## src/rtl/sum_accumulator.sv

```systemverilog
// sum_accumulator
//   Collects blocks of up to COUNT sums from an upstream N-bit adder and
//   presents each block's unsigned total and sample count with a
//   valid/ready handshake. A block closes when COUNT samples have been
//   accepted, or early on flush once it holds at least one sample.
//
// Ports
//   clk        clock, all state updates on the rising edge
//   rst        synchronous active-high reset
//   in_valid   in_sum is valid this cycle
//   in_ready   block can accept a sample (state ACC)
//   in_sum     N+1 bit sample from the upstream adder
//   flush      close the current block early
//   out_valid  out_total/out_count are valid (state HOLD)
//   out_ready  downstream accepts the result
//   out_total  ACC_W bit unsigned block sum
//   out_count  number of samples in the block, 1..COUNT
module sum_accumulator #(
    parameter int N     = 3,
    parameter int COUNT = 4,
    localparam int ACC_W = N + 1 + $clog2(COUNT)
) (
    input  logic             clk,
    input  logic             rst,
    input  logic             in_valid,
    output logic             in_ready,
    input  logic [N:0]       in_sum,
    input  logic             flush,
    output logic             out_valid,
    input  logic             out_ready,
    output logic [ACC_W-1:0] out_total,
    output logic [4:0]       out_count
);

    // Wide enough to hold COUNT itself.
    localparam int CNT_W = $clog2(COUNT) + 1;

    typedef enum logic {
        ACC  = 1'b0,
        HOLD = 1'b1
    } state_t;

    state_t           state;
    state_t           state_next;
    logic [ACC_W-1:0] acc;
    logic [CNT_W-1:0] cnt;

    logic             accept;
    logic [ACC_W-1:0] acc_sum;
    logic [CNT_W-1:0] cnt_sum;
    logic             close;

    // Values as they will be after this cycle's sample (if any) is taken in.
    assign accept  = (state == ACC) && in_valid;
    assign acc_sum = acc + (accept ? {{(ACC_W-N-1){1'b0}}, in_sum} : '0);
    assign cnt_sum = cnt + {{(CNT_W-1){1'b0}}, accept};

    // A flush on an empty block is ignored, but a flush that arrives with the
    // first sample still closes a one-sample block.
    assign close = (state == ACC) &&
                   ((accept && (cnt_sum == CNT_W'(COUNT))) ||
                    (flush && (cnt_sum != '0)));

    // State register
    always_ff @(posedge clk) begin
        if (rst) begin
            state <= ACC;
        end else begin
            state <= state_next;
        end
    end

    // Next-state logic
    always_comb begin
        state_next = state;
        case (state)
            ACC:     if (close)     state_next = HOLD;
            HOLD:    if (out_ready) state_next = ACC;
            default: state_next = ACC;
        endcase
    end

    // Outputs decoded from the registered state only
    always_comb begin
        in_ready  = (state == ACC);
        out_valid = (state == HOLD);
    end

    // Datapath. acc/cnt are cleared when the block closes, so they are
    // already zero when HOLD hands back to ACC.
    always_ff @(posedge clk) begin
        if (rst) begin
            acc       <= '0;
            cnt       <= '0;
            out_total <= '0;
            out_count <= '0;
        end else if (state == ACC) begin
            if (close) begin
                out_total <= acc_sum;
                out_count <= 5'(cnt_sum);
                acc       <= '0;
                cnt       <= '0;
            end else begin
                acc <= acc_sum;
                cnt <= cnt_sum;
            end
        end
    end

endmodule

```

## config.mk

```make
export PLATFORM = ihp-sg13g2
export DESIGN_NAME = sum_accumulator
export DESIGN_NICKNAME = d
export VERILOG_FILES = /design/src/rtl/sum_accumulator.sv
export SDC_FILE = /design/constraint.sdc
export NUM_CORES = 1
export LEC_CHECK = 0
export ABC_AREA = 1
export BUFFER_PORTS_ARGS = -buffer_cell sg13g2_buf_2
export CAP_MARGIN = 30
export CORE_AREA = 25 25 88 91
export CTS_BUF_LIST = sg13g2_buf_8 sg13g2_buf_16
export DETAILED_ROUTE_END_ITERATION = 10
export DIE_AREA = 0 0 113 116
export PLACE_DENSITY = 0.67
export SLEW_MARGIN = 15
export SYNTH_ARGS = -nofsm -noshare
export SYNTH_HDL_FRONTEND = slang
export SYNTH_SLANG_ARGS = --single-unit
```

## constraint.sdc

```tcl
create_clock -name clk -period 1.25 [get_ports clk]
set_clock_uncertainty 0.1 [all_clocks]
set_input_delay 0.1875 -clock clk [delete_from_list [all_inputs] [get_ports clk]]
set_output_delay 0.1875 -clock clk [all_outputs]
set_load 0.02 [all_outputs]
```

==> metrics, run 1 <==
Post-DRT Antenna Nets=0; hold crit path type=in -> reg; # fillers=222; clock network power share=27.1%; non-filler instance count after layout=189; register share of total power=53.8%; largest net degree at the start of global routing=9; CTS sink count=19; complex-gate fraction of the synthesized area=12.1%; row count=17; gr ovfl total=0; Net Sw Power=0.000369 W; share of cells above drive strength 1=31.2%; detail-routed net length per standard cell=20.2 um; Layout Nets=197; vias in the first global route=888; WP data required=1160 ps; violations in the final reports=setup timing; fmax=0.722 GHz; sequential share of the synthesized area=53.9%; post-synthesis xor/xnor area fraction=5.89%; run status=finished with violations; RSZ-0062 raised after global routing=true; I/O Buffers=19; Die Wd=113 um; gr usage total=4.12%; largest family of logic cells by synthesized area=simple AND/OR/NAND/NOR gates; DRC=0; Pint=0.00136 W; Area Overhead vs Synth=50.1%; synth cell count leaders=dfrbpq_1, a21oi_1, inv_1, nand2_1, o21ai_1; Clock Latency Late Sink=140 ps; Final Max Slew Viols=0; Post-Syn Area per Cell=16.1 um^2; die area=0.0131 mm^2; Worst Max-Slew Pin Slew=164 ps; leak pwr=103 nW; top-count cell post-synth=dfrbpq_1; max cap viols=0; Initial DRC Count=73; clock transition at the registers of the reported paths=30 ps; core area=0.00401 mm^2; YS warnings=1; endpoints failing setup=17; drt first pass iters=4; headroom to the max-slew limit=93.5%; Antenna Cells=0; top cell type by total area after synthesis=dfrbpq_1; Area contributors post-synth=dfrbpq_1, a21oi_1, o21ai_1, nand2_1, nor3_1; combinational power share=19.2%; CTS tree=done; Die Span Y=116 um; Hold Slack=149 ps; final WL=3830 um; fin crit share=111%; Place WS=-187 ps; minimum clock period after layout=1390 ps; synth unique cells=23; Setup CP Type=reg -> reg; CTS H-tree depth=2; Sw Ratio=21.3%; pins over their fanout limit=0; Startpoint Class=flip-flop; post-synthesis cell area=0.00173 mm^2; DPL Wire Length=2680 um; mux cell area share after synthesis=0%; Top FF cell, synth=dfrbpq_1; Syn Inst Count=107; #FFs+latches synth=19; number of buffers created by CTS=5; peak supply drop=0.00554 V; via count=921; Fin. Hold Viols=0; setup TNS=-1170 ps; # placed instances=161; Tap Count=0; Avg Vias per Cell=4.87; Bufs on Longest Clock Path=2; CP Max Fanout=3; initial core utilization=43.0%; PD cells=668 mW/mm^2; initial antenna violation count=0; simple-gate area share of the yosys netlist=18.6%; Arrival @ worst endpoint=1290 ps; top cell type's share of synthesized area=53.9%; cts hold-fix bufs=0; GPL Wtd Cong=0.495; I/O Pins=22; root buf cell=buf_8; first-pass GRT wire length=5720 um; crit end category=flip-flop; PnR worst setup slack=-136 ps
==> cells in the final DEF (no fill, tap or decap), types with 3 or more instances in the layout <==
cell / instances
nor2_2: 3
buf_8: 9
nand2_2: 7
buf_1: 33
tiehi: 19
o21ai_1: 11
xnor2_1: 5
dfrbpq_1: 18
nand2b_1: 3
a21oi_1: 11
inv_1: 13
nor3_2: 8
nand2_1: 5
nand3_1: 5
buf_2: 22
==> state kept, by name, summed over array words and instances (netlist names) <==
| signal | cells |
|---|---|
| out_count | 3 |
| acc | 6 |
| cnt | 3 |
| out_total | 6 |
| out_valid | 1 |
==> per-layer routing <==
layer / vias up / routed length, um / part of all wire (%) / track usage [%]
Metal1: 505 / - / - / -
Metal2: 392 / 2300 / 60 / 11.1
Metal3: 24 / 1400 / 37 / 5.91
Metal4: 0 / 121 / 3.2 / 0
Metal5: - / 0 / 0 / 0
==> kinds of logic after synthesis <==
| kind of cell | Yosys count |
|---|---|
| other cells | 2 |
| buf+inv | 19 |
| compound gates | 23 |
| xor+xnor | 7 |
| flops | 19 |
| simple gates | 37 |
==> area by class of cell <==
class	instances	area (um^2)	share of cell area, %
timing repair buffer	60	548	21.2
clock buffer	5	118	4.56
tie	21	152	5.89
sequential	19	933	36.0
inverter	14	90.7	3.50
multi-input combinational	67	731	28.2
clock inverter	3	16.3	0.631
==> through the flow <==
stage / utilization (%) / total power, W / cell area [um^2]
after floorplan: - / 0.00109 / 1870
after global placement: 54.1 / 0.00118 / 2170
after detailed placement: 54.1 / 0.00119 / 2170
after CTS: 61.7 / 0.00171 / 2470
after global routing: 64.6 / 0.00181 / 2590
final: 64.6 / 0.00173 / 2590
==> critical path, stage by stage, from the launching register on <==
cell	delay [ps]
dfrbpq_2	190
buf_4	80
inv_4	20
nand3_1	150
nand2_2	80
a21oi_2	80
o21ai_1	150
nand2_1	100
nand2_2	60
nand2_2	50
nand2_2	30
nand2_2	50
nor3_2	100
==> power by group through the flow <==
stage	combinational, W	sequential [W]	clock (W)
finish	0.000331	0.000930	0.000469
global route	0.000362	0.000935	0.000512
CTS	0.000297	0.000929	0.000481
detailed placement	0.000257	0.000937	0
global placement	0.000248	0.000935	0
floorplan	0.000135	0.000957	0
==> what timing repair did <==
item / in CTS / in global routing
cloned: 0 / 0
pin swaps: 14 / 6
setup buffers: 16 / 6
endpoints found under the setup margin: 17 / 19
gates resized for setup: 10 / 14
==> worst paths after layout <==
kind,startpoint,to,slack [ps],cells after the start
max,out_valid,acc[5],-140,12
min reg2reg,out_count[2],out_count[2],180,2
max reg2reg,out_valid,acc[5],-140,12
min,out_ready,out_valid,150,3
(Power assumes the default switching activity.)
==> run 2: changes to the inputs <==
--- a/config.mk
+++ b/config.mk
@@ -8,10 +8,10 @@
 export ABC_AREA = 1
 export BUFFER_PORTS_ARGS = -buffer_cell sg13g2_buf_2
 export CAP_MARGIN = 30
-export CORE_AREA = 25 25 88 91
+export CORE_AREA = 24 24 87 90
 export CTS_BUF_LIST = sg13g2_buf_8 sg13g2_buf_16
 export DETAILED_ROUTE_END_ITERATION = 10
-export DIE_AREA = 0 0 113 116
+export DIE_AREA = 0 0 111 114
 export PLACE_DENSITY = 0.67
 export SLEW_MARGIN = 15
 export SYNTH_ARGS = -nofsm -noshare
==> run 2 against run 1 <==
The run still ends with setup timing unresolved. Setup slack improved by 35 ps. Clock power about the same. Non-clock buffer count stayed put. Sequential share of layout area up 0.59 points. Global-route usage is 0.41 points higher. Largest cell class unchanged. Die area decreased by 3.5%.
==> metrics, run 2 (synthesis gave the netlist of run 1 again) <==
CP cell instances=nor2_2 > nand3_1 > buf_1 > xnor2_1 > o21ai_1 > nand2b_2 > nand2_2 > inv_4 > buf_1 > buf_8 > nor3_1; worst-case reg-to-reg path depth=11 (-1); Die Wd=111 um (-1.8%); violations in the final reports=setup timing; Area Overhead vs Synth=47.6%; leak pwr=93.6 nW (-8.9%); max cap viols=0 (unchanged); DPL Wire Length=2830 um (+5.6%); Die Span Y=114 um (-1.7%); I/O Buffers=19 (unchanged); first-pass GRT wire length=6000 um (+4.8%); gr ovfl total=0 (unchanged); row count=16 (-1); pins over their fanout limit=0 (unchanged); Fin. Hold Viols=0 (unchanged); Metal2 Wirelength=2390 um (+3.9%); reg2reg end=acc[2]; leading cell type in the layout, fill and taps excluded=buf_1; crit end category=flip-flop; fmax=0.741 GHz (+2.6%); Final Max Slew Viols=0 (unchanged); core area=0.00380 mm^2 (-5.2%); clock transition at the registers of the reported paths=30 ps (about the same); number of buffers created by CTS=5 (unchanged); Place WS=-194 ps (-7.05 ps); Tap Count=0 (unchanged); top flop regs=acc (6), out_total (6); Layout Nets=197 (unchanged); Max Used Layer=Metal4; vias in the first global route=960 (+8.1%); Metal4 wire len=59 um (-51%); peak supply drop=0.00439 V (-21%); Bufs on Longest Clock Path=2 (unchanged); share of cells above drive strength 1=27.5% (-3.7 points); drt first pass iters=4 (unchanged); Initial DRC Count=80 (+9.6%); CP Max Fanout=8 (+5); Hold Crit Depth=2 (-1); I/O Pins=22 (unchanged); CTS sink count=19 (unchanged); initial antenna violation count=0 (unchanged); Antenna Cells=0 (unchanged); most frequent cells in the layout=buf_1, buf_2, tiehi; Avg Vias per Cell=4.87 (unchanged); DRC=0 (unchanged); hold crit path type=in -> reg; run status=finished with violations; PnR Total Power=0.00172 W (-0.71%); root buf cell=buf_8; R2R setup slack=-100 ps (+40 ps); Hold Startpoint=rst; minimum clock period after layout=1350 ps (-35.2 ps); Arrival @ worst endpoint=1260 ps (-30 ps); Finished Cell Area=0.00255 mm^2 (-1.6%); GPL Wtd Cong=0.483 (-2.4%); CTS H-tree depth=2 (unchanged); Worst Max-Slew Pin Slew=226 ps (+62.1 ps); reg2reg start=out_valid; detail-routed net length per standard cell=20.5 um (+1.4%); CTS tree=done; Slowest cell on crit path=dfrbpq_2; initial core utilization=45.4% (+2.3 points); endpoints failing setup=18 (+1); RSZ-0062 raised after global routing=true; fin crit share=108% (-2.8 points); gr usage total=4.53% (+0.41 points); Placed Area=0.00218 mm^2 (+0.33%); Setup CP Type=reg -> reg; via count=921 (unchanged); utilization after layout=67.0% (+2.4 points); Clock Latency Late Sink=140 ps (about the same); headroom to the max-slew limit=91.0% (-2.5 points); most frequent CP cell=buf_1; Startpoint Class=flip-flop; CP max stage delay=200 ps (about the same); PD cells=674 mW/mm^2 (+0.91%); Hold Slack=100 ps (-48.9 ps); Hold Path Sink=acc[4]; largest net degree at the start of global routing=9 (unchanged); WP data required=1160 ps (about the same); Metal3 WL post-DR=1420 um (+1.6%); PnR worst setup slack=-100 ps (+35.2 ps); final WL=3880 um (+1.4%); die area=0.0127 mm^2 (-3.5%); Post-DRT Antenna Nets=0 (unchanged)
-- run 2: where the power goes --
part / switching (W) / internal (W) / total [W]
clock network: 0.000166 / 0.000302 / 0.000468
registers: 0.0000238 / 0.000909 / 0.000932
logic: 0.000172 / 0.000145 / 0.000317
-- run 2: routing by layer --
metal / global-route usage (%) / up-vias
Metal1: - / 501
Metal2: 12.8 / 406
Metal3: 6.19 / 14
Metal4: 0 / 0
Metal5: 0 / -
-- run 2: layout make-up --
| cell class | instances | area (um^2) |
|---|---|---|
| tie | 21 | 152 |
| inverter | 14 | 88.9 |
| sequential | 19 | 933 |
| fill | 195 | 1260 |
| multi-input combinational | 67 | 697 |
| clock buffer | 5 | 118 |
| clock inverter | 3 | 16.3 |
| timing repair buffer | 60 | 543 |
-- run 2: worst max-delay path, delay by kind of cell, from the launching register on --
kind,cells,cell delay [ps]
compound gates,1,120
xor+xnor,1,110
flops,1,200
buf+inv,4,320
simple gates,5,360
-- run 2: worst max-delay path by stage --
stage,from,to,slack [ps],cells past startpoint
2_1_floorplan,out_valid,out_total[4],-50,10
6_report,out_valid,acc[2],-100,11
3_3_place_gp,in_valid,out_total[1],-90,14
3_5_place_dp,in_valid,out_count[1],-190,15
5_1_grt,out_valid,out_count[1],-190,11
4_1_cts,out_valid,out_count[1],-50,11
-- run 2: per-stage QoR --
step	TNS (ps)	instances
CTS	-407	185
floorplan	-348	126
detailed placement	-2580	165
global placement	-1120	165
global route	-3000	189
finish	-1130	189
-- run 2: timing repair --
action | CTS | global route
pin swaps | 7 | 2
setup endpoints to repair | 19 | 19
setup buffers | 12 | 4
hold buffers | 0 | 0
resized for setup | 6 | 15
